==> src/rtl/mem_pkg.sv <==
// mem_pkg: shared owner ids, FSM states and default widths for the memory arbiter.
package mem_pkg;
  localparam int AW_DEF = 8;
  localparam int DW_DEF = 16;
  localparam logic OWNER_CPU = 1'b0;
  localparam logic OWNER_HOST = 1'b1;
  typedef enum logic {S_SHARED = 1'b0, S_LOCK = 1'b1} state_e;
endpackage

==> src/rtl/arb_wait_counter.sv <==
// arb_wait_counter: saturating starvation counter; forced is high once MAX_WAIT refusals accrue.
module arb_wait_counter #(
  parameter int MAX_WAIT = 4
) (
  input  logic clk,
  input  logic reset,
  input  logic req,
  input  logic gnt,
  input  logic freeze,
  output logic forced
);
  localparam int CW = $clog2(MAX_WAIT + 1);
  localparam logic [CW-1:0] CNT_MAX = CW'(MAX_WAIT);
  logic [CW-1:0] cnt_q, cnt_d;
  always_comb cnt_d = (gnt || !req) ? '0 : (freeze || cnt_q == CNT_MAX) ? cnt_q : cnt_q + 1'b1;
  always_ff @(posedge clk) cnt_q <= reset ? '0 : cnt_d;
  assign forced = cnt_q == CNT_MAX;
endmodule

==> src/rtl/mem_arbiter.sv <==
// mem_arbiter: arbitrates the single-port program/data RAM between the CPU datapath and the host port.
module mem_arbiter
  import mem_pkg::*;
#(
  parameter int AW = AW_DEF,
  parameter int DW = DW_DEF,
  parameter int MAX_WAIT = 4,
  parameter bit RR_MODE = 1'b1
) (
  input  logic          clk,
  input  logic          reset,
  input  logic          cpu_req,
  input  logic          cpu_we,
  input  logic [AW-1:0] cpu_addr,
  input  logic [DW-1:0] cpu_wdata,
  output logic          cpu_gnt,
  output logic          cpu_stall,
  output logic          cpu_rvalid,
  output logic [DW-1:0] cpu_rdata,
  input  logic          host_req,
  input  logic          host_we,
  input  logic [AW-1:0] host_addr,
  input  logic [DW-1:0] host_wdata,
  output logic          host_gnt,
  output logic          host_rvalid,
  output logic [DW-1:0] host_rdata,
  input  logic          host_lock,
  output logic          mem_we,
  output logic [AW-1:0] mem_addr,
  output logic [DW-1:0] mem_wdata,
  input  logic [DW-1:0] mem_rdata,
  output logic          locked
);
  state_e state_q, state_d;
  logic last_q, last_d;
  logic [1:0] rvalid_q, rvalid_d;
  logic cpu_force, host_force, cpu_wins;
  arb_wait_counter #(.MAX_WAIT(MAX_WAIT)) u_cpu_wait (
    .clk(clk), .reset(reset), .req(cpu_req), .gnt(cpu_gnt),
    .freeze(state_q == S_LOCK), .forced(cpu_force)
  );
  arb_wait_counter #(.MAX_WAIT(MAX_WAIT)) u_host_wait (
    .clk(clk), .reset(reset), .req(host_req), .gnt(host_gnt),
    .freeze(1'b0), .forced(host_force)
  );
  // Starvation force overrides both round-robin and fixed priority.
  always_comb begin
    cpu_wins = cpu_force | (~host_force & RR_MODE & (last_q == OWNER_HOST));
    cpu_gnt = ~reset & (state_q == S_SHARED) & cpu_req & (~host_req | cpu_wins);
    host_gnt = ~reset & host_req & ((state_q == S_LOCK) | ~cpu_req | ~cpu_wins);
    cpu_stall = cpu_req & ~cpu_gnt;
    mem_we = (cpu_gnt & cpu_we) | (host_gnt & host_we);
    mem_addr = cpu_gnt ? cpu_addr : host_gnt ? host_addr : '0;
    mem_wdata = cpu_gnt ? cpu_wdata : host_gnt ? host_wdata : '0;
    last_d = cpu_gnt ? OWNER_CPU : host_gnt ? OWNER_HOST : last_q;
    rvalid_d = {host_gnt & ~host_we, cpu_gnt & ~cpu_we};
    state_d = (state_q == S_LOCK) ? (host_lock ? S_LOCK : S_SHARED)
                                  : ((host_gnt & host_lock) ? S_LOCK : S_SHARED);
    cpu_rvalid = rvalid_q[0];
    host_rvalid = rvalid_q[1];
    cpu_rdata = rvalid_q[0] ? mem_rdata : '0;
    host_rdata = rvalid_q[1] ? mem_rdata : '0;
    locked = state_q == S_LOCK;
  end
  always_ff @(posedge clk) begin
    if (reset) begin
      state_q <= S_SHARED;
      last_q <= OWNER_HOST;
      rvalid_q <= '0;
    end else begin
      state_q <= state_d;
      last_q <= last_d;
      rvalid_q <= rvalid_d;
    end
  end
endmodule
==> config.mk <==
export PLATFORM = ihp-sg13g2
export DESIGN_NAME = mem_arbiter
export DESIGN_NICKNAME = d
export VERILOG_FILES = /design/src/rtl/mem_pkg.sv /design/src/rtl/arb_wait_counter.sv /design/src/rtl/mem_arbiter.sv
export SDC_FILE = /design/constraint.sdc
export NUM_CORES = 1
export LEC_CHECK = 0
export BUFFER_PORTS_ARGS = -buffer_cell sg13g2_buf_2
export CAP_MARGIN = 20
export CORE_MARGIN = 18
export CORE_UTILIZATION = 35
export DETAILED_ROUTE_END_ITERATION = 12
export PLACE_DENSITY_LB_ADDON = 0.12
export RECOVER_POWER = 50
export SYNTH_ARGS = -nofsm -noshare
export SYNTH_HDL_FRONTEND = slang
export SYNTH_SLANG_ARGS = --single-unit
==> constraint.sdc <==
create_clock -name clk -period 0.92 [get_ports clk]
set_input_delay 0.138 -clock clk [delete_from_list [all_inputs] [get_ports clk]]
set_output_delay 0.138 -clock clk [all_outputs]
set_load 0.02 [all_outputs]
; ---- After elaboration in Yosys (flattened, before gate mapping)
; Cells that the tools add are included.
[totals]
register_bits = 10
inputBits = 71
out_inout_bits = 63
elab_cells = 54
[classes]
n_addsub = 2
n_eq_ne = 2
n_mux = 11
bitwise = 26
reduce_logical = 8
[op_table]
columns = cell, count
row1 = 16-bit 2-to-1 mux, 4
row2 = 8-bit 2-to-1 mux, 2
row3 = 1-bit bitwise AND, 12
row4 = 1-bit NOT, 9
row5 = 3-bit by 1-bit adder with 3-bit output (second input constant), 2
row6 = 3-bit equality test (second input constant), 2
row7 = 1-bit 2-to-1 mux, 5
row8 = 1-bit OR, 5
row9 = 2-bit OR reduction, 2
row10 = 1-bit logical OR, 3
row11 = 1-bit logical NOT, 2
row12 = 2-bit nonzero test, 1

; ---- Logic depth before layout (Yosys ltp)
; Gate-level depths: netlist (run 1).
[logic_depth]
depth_word = 10
ltp_mapped = 6
mapped_depth_nobuf = 4

; ---- By module
; A second synthesis (run 1) with hierarchy kept.
[unflattened]
cells_unflattened = 177
area_unflattened_um2 = 2309.7
[by_module_without_submodules]
columns = mod, n_inst, cells_each, area_per_inst_um2, seq_area_each_um2
row1 = mem_arbiter, 1, 145, 1703.7, 196.0
row2 = arb_wait_counter, 2, 16, 303.0, 147.0

; ---- Worst setup path before layout (run 1)
; No wires, ideal clock.
[synth_path]
path_type = reg-to-output
from = register state_q, in the netlist locked
to = output mem_addr[2]
arrival_time_ns = 0.866
required_ns = 0.782
slack_ns = -0.084
stages_incl_launch_ff = 7
path_buffers = 2
cell_sequence = dfrbpq_1 nand2b_1 or3_1 buf_4 buf_2 nand4_1 o21ai_1
[synth_via]
elab_chain_len = 5
elab_cells_between_ends = 9
cone_classes = 2 x mux / 7 x bitwise
[synth_rtl]
columns = item, line_no
row1 = "start, declared", mem_arbiter.sv:34  ; state_e state_q, state_d;
row2 = "start signal, assigned", mem_arbiter.sv:71  ; state_q <= state_d;
row3 = 1-bit OR or 1-bit NOT (tied branches), "mem_arbiter.sv:50, mem_arbiter.sv:49"
row4 = 1-bit OR or 1-bit bitwise AND (tied branches), "mem_arbiter.sv:50, mem_arbiter.sv:49"
row5 = "1-bit bitwise AND, on equally long branches", "mem_arbiter.sv:50, mem_arbiter.sv:49"
row6 = 8-bit 2-to-1 mux or 1-bit bitwise AND (tied branches), "mem_arbiter.sv:53, mem_arbiter.sv:49"
row7 = 8-bit 2-to-1 mux *, mem_arbiter.sv:53  ; mem_addr = cpu_gnt ? cpu_addr : host_gnt ? host_addr : '0;
row8 = "end, declared", mem_arbiter.sv:29  ; output logic [AW-1:0] mem_addr,
; Mark *: on every way between the ends. The rest lies on a longest branch, timed or not.

; ---- Final worst setup path (run 1)
[layout_path]
from = register u_host_wait.cnt_q[2]
to = output cpu_gnt
[layout_via]
elab_chain_len = 6
[layout_rtl]
columns = item, line_no
row1 = "start, declared", arb_wait_counter.sv:14  ; logic [CW-1:0] cnt_q, cnt_d;
row2 = "start signal, assigned", arb_wait_counter.sv:16  ; always_ff @(posedge clk) cnt_q <= reset ? '0 : cnt_d;
row3 = 3-bit equality test, arb_wait_counter.sv:17  ; assign forced = cnt_q == CNT_MAX;
row4 = 1-bit NOT, mem_arbiter.sv:48  ; cpu_wins = cpu_force | (~host_force & RR_MODE & (last_q == OWNER_HOST));
row5 = 1-bit bitwise AND, mem_arbiter.sv:48
row6 = 1-bit OR, mem_arbiter.sv:48
row7 = 1-bit OR, mem_arbiter.sv:49  ; cpu_gnt = ~reset & (state_q == S_SHARED) & cpu_req & (~host_req | cpu_wins);
row8 = 1-bit bitwise AND, mem_arbiter.sv:49
row9 = "end, declared", mem_arbiter.sv:16  ; output logic cpu_gnt,
; Every way passes these cells.

==> impl_results.md, run 1 <==
- Clock latency on the worst-skew pair: between 0.15 and 0.2 ns
- IO Port Bufs: between 100 and 150
- Clock slew at reported path FFs: roughly 0.040 ns
- Share of post-route cells with drive strength above 1: 43.9%
- Power share of the clock group: between 10% and 20%
- Initial antenna violation count: 0
- Slew headroom: between 90 and 100%
- WL per Instance: roughly 22 um
- Reg2reg start: u_host_wait.cnt_q[2]$_SDFFE_PP0N_
- Initial Util: around 36%
- RePlAce Congestion: between 0.5 and 0.6
- Sink Count: 10
- First DRT Iteration DRCs: between 60 and 70
- Syn. warnings: 1
- CTS Buffer Depth: 2
- CP arrival: between 1 and 1.5 ns
- # H-tree levels: 1
- Post-synth cell types: 27
- Clock skew: about 0.0028 ns
- Sw frac: a little over a quarter
- Largest net degree at the start of global routing: 9
- Grt ovf: 0
- Die width: roughly 110 um
- Tightest Hold Check Type: primary input to flip-flop
- Period minus WS final: around 1.3 ns
- Placed cell count: between 300 and 400
- Core Rows: 20
- Power Internal: 0.00101 W
- Least-Margin Pin Slew: between 0.15 and 0.2 ns
- Final Slew Violations: 0
- Gate count after technology mapping: 178
- Yosys top cell area share: about a quarter
- Gr usage total: under 10%
- Final count of hold timing violations: 0
- Hold path start: host_we
- Vias per std cell: between 4 and 5
- Leakage: between 100 and 150 nW
- CTS buffer count: 3
- Via count: between 1500 and 2000
- Violated checks: setup timing
- Synthesis-to-finish area growth: 83.3%
- Pre-Repair DR Iteration Count: 4
- Ports: around 130
- Endpoints failing setup: 34
- Max frequency: 0.792 GHz
- #FFs+latches synth: 10
- Die Height: 113 um
- Logic pwr share: between 30% and 40%
- Min-Delay Endpoint: rvalid_q[1]$_SDFF_PP0_
- WP data required: about 0.78 ns
- Synth area leader: dfrbpq_1
- # nets final: 430
- Largest family of logic cells by synthesized area: simple AND/OR/NAND/NOR gates
- Routed Antenna Nets: 0
- Worst reg-to-reg setup slack: -0.10 ns
- Top cells by count, synth: and2_1, inv_1, o21ai_1
- Top-count cell post-synth: and2_1
- Final worst setup slack: -0.343 ns
- Mapped Area: about 2100 sq um
- Reg2Reg Depth: 7
- RSZ-0062 raised after global routing: true
- Seq/Total Area, Yosys: between 20% and 30%
- Final hold slack: 0.0861 ns
- Vias in the first global route: 1703
- Max-fanout violation count: 0
- CORE AREA: between 5000 and 6000 sq um
- Top FF cell, synth: dfrbpq_1
- Sequential Power Share: between 40% and 50%
- XOR/XNOR Fraction of Synth Area: under 10%
- DIE AREA: roughly 13000 sq um
- R2R Path End: locked$_SDFF_PP0_
- Crit path kind: flip-flop to primary output
- Switching power: roughly 0.00036 W
- Synthesized area per cell: 11.8 sq um
- Top fanout value on the critical path: 8
- Final wirelength: 7830 um
- VDD IR max: 0.00407 V
- Tap cells: 0
- CP Capture Type: primary output
- Cell Pwr Density: ~360 nW/um^2
- CTS tree: built
- Clock root cell: buf_4
- Min-Delay Path Depth: 2
- Worst setup SP type: flip-flop
- Status: complete, but fails checks
- Multiplexer share of the synthesized area: 0%
- Total of max-cap violations: 0
- # diodes: 0
- Finished Layout Cells: around 360
- Global-route wire length before repair: 11200 um
- Dpl hpwl: approximately 6800 um
- Post-synthesis compound-gate area fraction: between 10% and 20%
- Period utilization: 137%
- Post-route DRC: 0
- Simple-gate portion of the synthesized area: 39.7%
- Main area contributors after synthesis: dfrbpq_1, and2_1, nand4_1
- Finished Core Util: between 60% and 70%
## critical path: stages (launching register included)
cell and delay (ns):
dfrbpq_1 0.19, nor2b_2 0.13, a21oi_2 0.08, o21ai_1 0.16, buf_8 0.14, buf_16 0.08
buf_1 0.07, inv_2 0.03, buf_8 0.07
## repair_timing
action,in CTS,in global routing
setup buffers,4,3
endpoints found under the setup margin,34,58
hold buffers,0,0
gates resized for setup,10,11
pin swaps,14,3
## worst max-delay path by stage
stage | startpoint | to | slack, ns | cells after the start
2_1_floorplan | u_cpu_wait.cnt_q[1]$_SDFFE_PP0N_ | mem_addr[4] | -0.04 | 6
3_3_place_gp | u_host_wait.cnt_q[2]$_SDFFE_PP0N_ | mem_addr[4] | -0.12 | 7
3_5_place_dp | u_host_wait.cnt_q[2]$_SDFFE_PP0N_ | mem_wdata[15] | -0.14 | 6
4_1_cts | u_host_wait.cnt_q[2]$_SDFFE_PP0N_ | mem_wdata[11] | -0.30 | 7
5_1_grt | u_host_wait.cnt_q[2]$_SDFFE_PP0N_ | mem_wdata[5] | -0.42 | 7
6_report | u_host_wait.cnt_q[2]$_SDFFE_PP0N_ | cpu_gnt | -0.34 | 8
## routing by layer
metal	vias up	track usage (%)	wire length, um
Metal5	-	0	0
Metal4	0	0	175
Metal3	27	11.8	3430
Metal2	760	20.2	4230
Metal1	945	-	-
## final cells by class
class | instances | area (sq um)
Inverter | 30 | 165
Fill cell | 338 | 1960
Timing Repair Buffer | 182 | 1870
Tie cell | 10 | 72.6
Multi-Input combinational cell | 122 | 1200
Clock buffer | 4 | 50.8
Sequential cell | 10 | 494
## power groups by stage
stage / sequential [W] / combinational, W / clock, W
floorplan: 0.000619 / 0.000244 / 0
global placement: 0.000616 / 0.000486 / 0
detailed placement: 0.000616 / 0.000490 / 0
CTS: 0.000609 / 0.000514 / 0.000233
global route: 0.000610 / 0.000576 / 0.000254
finish: 0.000609 / 0.000535 / 0.000227
## kinds of logic after synthesis
group | count (synthesis)
and+or+nand+nor | 86
buffers and inverters | 45
AOI/OAI and AO/OA | 32
DFF | 10
xor gates and xnor gates | 4
other | 1
## through the flow
step	TNS, ns	cell area [sq um]	worst slack [ns]	power, W
global route	-13.06	3850	-0.424	0.00144
detailed placement	-3.12	3620	-0.139	0.00111
finish	-9.39	3850	-0.343	0.00137
global placement	-2.64	3620	-0.116	0.00110
CTS	-8.14	3770	-0.301	0.00136
floorplan	-0.841	2180	-0.0358	0.000863
## registers in the layout, indices dropped and copies added, names as in the netlist
| name | flops |
|---|---|
| rvalid_q | 2 |
| last_q | 1 |
| locked | 1 |
| u_host_wait.cnt_q | 3 |
| u_cpu_wait.cnt_q | 3 |
## cell usage in the layout, fill, tap and decap left out, types with 4 or more instances in the layout
cell type,Yosys,final
o21ai_1,29,29
buf_1,4,37
buf_8,5,16
nor2_1,6,6
and2_1,33,32
buf_2,3,127
nand2b_1,4,4
inv_1,30,29
nand4_1,25,25
buf_4,2,5
tiehi,1,10
dfrbpq_1,10,8
No activity file was read; power rests on OpenSTA's default activity.
==> inputs of run 2 (changes only) <==
ABC_AREA = 1   (was not set)
==> run 2 against run 1 <==
  * Global-route usage decreased by 0.65 points
  * Synthesized cell count increased by 12%
  * Routed wire length increased by 0.77%
  * The flow still finishes with violations (setup timing)
  * Critical path depth increased by 3
  * Clock skew decreased by 0.00069 ns
  * Sequential power increased by 0.7%
  * Hold slack improved by 0.0074 ns
  * Combinational power increased by 23%
  * Sequential cell count unchanged
  * Sequential share of layout area decreased by 1.2 points
  * Core utilization increased by 6.1 points
==> impl_results.md, run 2 <==
- Worst setup SP type: flip-flop
- Die Height: ~110 um
- Grt ovf: 0
- Final wirelength: between 7000 and 8000 um
- First DRT Iteration DRCs: 60
- Period minus WS final: ~1.2 ns
- Worst setup path startpoint: u_host_wait.cnt_q[1]$_SDFFE_PP0N_
- Share of post-route cells with drive strength above 1: between 50% and 60%
- Most common cell after layout, fill and taps aside: buf_2
- Max-fanout violation count: 0
- Crit path kind: flip-flop to primary output
- Wl on Metal2: about 3900 um
- Power Total: about 0.0015 W
- WL per Instance: approximately 21 um
- Placed Area: 3580 sq um
- Clock latency on the worst-skew pair: 0.16 ns
- VDD IR max: a little over 0.004 V
- #FFs+latches synth: 10
- Tightest Hold Check Type: primary input to flip-flop
- Violated checks: setup timing
- Clock skew: roughly 0.0021 ns
- Synthesized area per cell: about 11 sq um
- DIE AREA: 13100 sq um
- Top-count cell post-synth: nand2_1
- Dpl hpwl: around 6300 um
- Post-synth cell types: 21
- Vias per std cell: approximately 4.3
- Initial Util: a little over a third
- Top cells by count, synth: nand2_1, nand2_2, inv_1
- Final count of hold timing violations: 0
- Via count: approximately 1600
- Setup TNS Final: -6.67 ns
- Largest net degree at the start of global routing: 9
- Final worst setup slack: -0.263 ns
- Leakage: approximately 150 nW
- # diodes: 0
- Mapped Area: ~2100 sq um
- Most frequent cells in the layout: buf_2, nand2_2, nand2_1
- Die width: roughly 110 um
- Vias in the first global route: between 1500 and 2000
- Sink Count: 10
- Filler cells: between 300 and 400
- RSZ-0062 raised after global routing: true
- Syn. warnings: 1
- Hold path start: host_we
- Least-Margin Pin Slew: approximately 0.17 ns
- Seq/Total Area, Yosys: 22.9%
- Global-route wire length before repair: around 10000 um
- CTS buffer count: 3
- Ports: 134
- IO Port Bufs: 133
- RePlAce Congestion: between 0.6 and 0.7
- Synth area leader: nand2_1
- Post-route DRC: 0
- Status: complete, but fails checks
- CP arrival: between 1 and 1.5 ns
- Wire length on Metal3: 3880 um
- Total of max-cap violations: 0
- Yosys top cell area share: between 20% and 30%
- Endpoints failing setup: 31
- Slew headroom: between 90 and 100%
- Final Slew Violations: 0
- Regs by FF count: u_cpu_wait.cnt_q (3), u_host_wait.cnt_q (3), rvalid_q (2)
- Gate count after technology mapping: 200
- Core Rows: 20
- CTS tree: built
- Top fanout value on the critical path: 6
- Main area contributors after synthesis: nand2_1, dfrbpq_1, nand2_2
- Tap cells: 0
- # H-tree levels: 1
- CTS Buffer Depth: 2
- CP Capture Type: primary output
- # nets final: 452
- Placed cell count: 369
- Synthesis-to-finish area growth: 98.5%
- Finished Layout Cells: 379
- Top FF cell, synth: dfrbpq_1
- Period utilization: 129%
- Max frequency: about 0.85 GHz
- Reg2reg start: u_host_wait.cnt_q[1]$_SDFFE_PP0N_
- Top Layer Used: Metal4
- Gr usage total: 7.11%
- Routed Antenna Nets: 0
- WP data required: slightly below 0.8 ns
- Clock slew at reported path FFs: approximately 0.04 ns
- Pre-Repair DR Iteration Count: 3
- Initial antenna violation count: 0
- Clock root cell: buf_4
- Cell Pwr Density: around 350 nW/um^2
- Post-route cell area: approximately 4300 sq um
- CORE AREA: between 5000 and 6000 sq um
- Length of routed Metal4 wiring: 68 um
-- run 2: changes by cell type after synthesis, sizes merged, moves of 3 or more --
cell	before	now
and2	33	0
and3	3	0
buf	15	6
inv	30	39
nand2	3	117
nand2b	4	1
nand4	25	0
nor2	6	9
o21ai	29	1
-- run 2: metrics by stage --
step / setup slack (ns) / hold slack (ns) / util [%]
after floorplan: 0.00879 / 0.194 / -
after global routing: -0.350 / 0.0902 / 72.3
after detailed placement: -0.0643 / 0.265 / 60.9
final: -0.263 / 0.0934 / 72.3
after global placement: -0.0407 / 0.264 / 60.9
after CTS: -0.245 / 0.0912 / 66.4
-- run 2: report_power, final --
group | internal [W] | switching [W]
registers | 0.000606 | 0.00000727
logic | 0.000360 | 0.000300
clock network | 0.000119 | 0.0000873
total | 0.00108 | 0.000395
-- run 2: cells by family (layout without fill, tap and decap cells) --
kind of cell	Yosys count	count (layout)	share of synthesized area (%)
compound gates	4	4	1.69
xor+xnor	3	3	2.03
buf+inv	45	215	18.0
flops	10	10	22.9
other cells	1	10	0.339
simple gates	137	137	55.1
-- run 2: worst paths after layout --
kind | end | depth (start not counted) | slack (ns)
hold / removal | rvalid_q[1]$_SDFF_PP0_ | 2 | 0.09
hold reg to reg | u_host_wait.cnt_q[2]$_SDFFE_PP0N_ | 2 | 0.35
setup / recovery | mem_wdata[5] | 11 | -0.26
setup reg to reg | u_cpu_wait.cnt_q[2]$_SDFFE_PP0N_ | 8 | -0.06
-- run 2: cell type report --
type / count / area [sq um] / share of cell area, %
Tie cell: 10 / 72.6 / 1.71
Sequential cell: 10 / 495 / 11.6
Clock buffer: 3 / 43.5 / 1.02
Timing Repair Buffer: 173 / 2030 / 47.7
Inverter: 39 / 240 / 5.63
Multi-Input combinational cell: 144 / 1370 / 32.3
-- run 2: layer usage --
layer	up-vias	global-route usage, %
Metal2	672	14.9
Metal4	0	0.149
Metal5	-	0
Metal3	13	13.5
Metal1	927	-
-- run 2: worst max-delay path: stages (launching register included) --
cell	delay, ns
dfrbpq_2	0.19
nor2_2	0.08
nand2_2	0.06
nand2_2	0.04
nand2_2	0.05
nand2_2	0.03
nand2_2	0.09
inv_8	0.06
buf_8	0.09
nand2_2	0.06
nand2_2	0.06
buf_8	0.08
-- run 2: timing repair --
action                     4_1_cts  5_1_grt
gates cloned                     0        0
hold buffers                     0        0
hold endpoints to repair         0        0
setup buffers                   10        2
pin swaps                        1       24
gates resized for setup         20       49
setup endpoints to repair       34       50
==> inputs of run 3 (changes only) <==
CELL_PAD_IN_SITES_DETAIL_PLACEMENT = 0   (was not set)
CELL_PAD_IN_SITES_GLOBAL_PLACEMENT = 1   (was not set)
CORE_UTILIZATION = 22   (was 35)
==> run 3 against run 2 <==
  * The run still ends with setup timing unresolved
  * Non-clock buffer count up 3
  * Highest routed layer unchanged
  * Clock skew about the same
  * Critical path type unchanged
  * Critical endpoint is now mem_addr[6]
  * Register-to-register slack better by 0.03 ns
  * Final cell count up 0.79%
  * Power up 1.3%
  * Largest power group unchanged
==> impl_results.md, run 3 (synthesized netlist as in run 2, its figures left out) <==
- Clock slew at reported path FFs: 0.04 ns
- Final count of hold timing violations: 0
- Placed cell count: between 300 and 400
- Clock root cell: buf_4
- RePlAce Congestion: between 0.5 and 0.6
- Total of max-cap violations: 0
- Routed Antenna Nets: 0
- Filler cells: between 500 and 600
- Die Height: approximately 130 um
- Worst setup SP type: flip-flop
- Sink Count: 10
- First DRT Iteration DRCs: 60
- Finished Core Util: a little under half
- Clock skew: around 0.0023 ns
- Clock latency on the worst-skew pair: ~0.17 ns
- Crit path kind: flip-flop to primary output
- Dpl hpwl: around 6600 um
- Gr usage total: 5.60%
- Status: complete, but fails checks
- Most frequent cells in the layout: buf_2, nand2_2, nand2_1
- Max-fanout violation count: 0
- Leakage: ~350 nW
- Regs by FF count: u_cpu_wait.cnt_q (3), u_host_wait.cnt_q (3), rvalid_q (2)
- Initial Util: between 20% and 30%
- IO Port Bufs: 133
- Min-Delay Path Depth: 2
- Grt ovf: 0
- Largest net degree at the start of global routing: 9
- # diodes: 0
- # nets final: roughly 460
- Initial antenna violation count: 0
- Via count: ~1700
- Period minus WS final: approximately 1.2 ns
- CTS tree: built
- Vias in the first global route: around 1700
- Final hold slack: between 0.1 and 0.15 ns
- Reg2Reg Depth: 8
- Reg2reg start: u_host_wait.cnt_q[0]$_SDFFE_PP0N_
- Final Slew Violations: 0
- Power share of the clock group: roughly 14%
- Slew headroom: a little over nine tenths
- Worst setup path startpoint: u_host_wait.cnt_q[0]$_SDFFE_PP0N_
- Top fanout value on the critical path: 8
- Tightest Hold Check Type: primary input to flip-flop
- CORE AREA: ~9300 sq um
- Pre-Repair DR Iteration Count: 4
- Ports: approximately 130
- Period utilization: 129%
- Least-Margin Pin Slew: between 0.1 and 0.15 ns
- Share of post-route cells with drive strength above 1: about 54%
- # H-tree levels: 1
- Final worst setup slack: -0.262 ns
- CP arrival: 1.04 ns
- Final wirelength: ~8000 um
- Die width: 135 um
- CTS Buffer Depth: 2
- Endpoints failing setup: 31
- Logic pwr share: 44.9%
- Violated checks: setup timing
- CP Capture Type: primary output
- R2R Path End: u_cpu_wait.cnt_q[2]$_SDFFE_PP0N_
- Finished Layout Cells: about 380
- Tap cells: 0
- Power Internal: about 0.0011 W
- Most common cell after layout, fill and taps aside: buf_2
- Max frequency: 0.846 GHz
- WP data required: a little under 0.8 ns
- Synthesis-to-finish area growth: 101%
- Vias per std cell: approximately 4.3
- DIE AREA: between 15000 and 20000 sq um
- Global-route wire length before repair: 11300 um
- WL per Instance: 20.7 um
- Sequential Power Share: between 40 and 50%
- Cell Pwr Density: 348 nW/um^2
- Switching power: 0.000395 W
- Critical path endpoint: mem_addr[6]
- VDD IR max: 0.00798 V
- CTS buffer count: 3
- Post-route DRC: 0
- Sw frac: between 20% and 30%
- RSZ-0062 raised after global routing: true
- Core Rows: 25
- Power Total: between 0.001 and 0.0015 W
- Worst reg-to-reg setup slack: -0.03 ns
[run 3: cell count changes in the layout (fill, tap and decap cells not counted)]
cell	change
nor2_2	-2
nand2_1	+10
buf_4	+2
nor2_1	+2
nand2_2	-10
buf_2	-5
dfrbpq_2	-2
buf_1	+5
inv_4	+1
inv_8	-1
dfrbpq_1	+2
buf_16	+3
buf_8	-2
[run 3: worst min path at each step]
stage | start | endpoint | slack (ns)
final | cpu_we | rvalid_q[0]$_SDFF_PP0_ | 0.11
after global placement | host_we | rvalid_q[1]$_SDFF_PP0_ | 0.28
after detailed placement | cpu_we | rvalid_q[0]$_SDFF_PP0_ | 0.28
after CTS | cpu_we | rvalid_q[0]$_SDFF_PP0_ | 0.09
after floorplan | cpu_we | rvalid_q[0]$_SDFF_PP0_ | 0.19
after global routing | cpu_we | rvalid_q[0]$_SDFF_PP0_ | 0.11
[run 3: routing by layer]
layer	GRT usage (%)	wire [um]	up-vias
Metal4	0	122	0
Metal2	12.8	3960	698
Metal3	9.90	3820	16
Metal5	0	0	-
Metal1	-	-	937
[run 3: final cells by class]
cell class	instances	area [sq um]	share of cell area [%]
inverter	39	232	5.39
clock buffer	3	43.5	1.01
sequential	10	492	11.4
multi-input combinational	144	1330	30.9
tie	10	72.6	1.68
timing repair buffer	176	2140	49.6
[run 3: per-stage QoR]
step	area (sq um)	worst slack, ns	TNS (ns)
after floorplan	2210	0.00879	0
after global placement	3630	-0.0821	-1.88
after detailed placement	3630	-0.0829	-1.75
after CTS	4120	-0.268	-6.85
after global routing	4310	-0.341	-9.95
final	4310	-0.262	-7.03
[run 3: repair_timing]
item | in CTS | in global routing
endpoints found under the hold margin | 0 | 0
pin swaps | 4 | 16
setup endpoints to repair | 48 | 46
hold buffers | 0 | 0
setup buffers | 6 | 8
resized for setup | 38 | 19
[run 3: critical path: stages, from the launching register on]
cell and delay (ns):
dfrbpq_2 0.19, nor2_2 0.07, nand2_2 0.06, nand2_2 0.04
nand2_2 0.05, nand2_2 0.04, nand2_2 0.09, inv_8 0.07
buf_16 0.09, nand2_2 0.05, nand2_2 0.05, buf_8 0.08
[run 3: power by group through the flow]
stage          sequential [W]  combinational [W]  clock, W
2_1_floorplan        0.000621           0.000241         0
6_report             0.000612           0.000673  0.000213
3_5_place_dp         0.000619           0.000503         0
5_1_grt              0.000613           0.000720  0.000241
4_1_cts              0.000613           0.000630  0.000226
3_3_place_gp         0.000619           0.000504         0
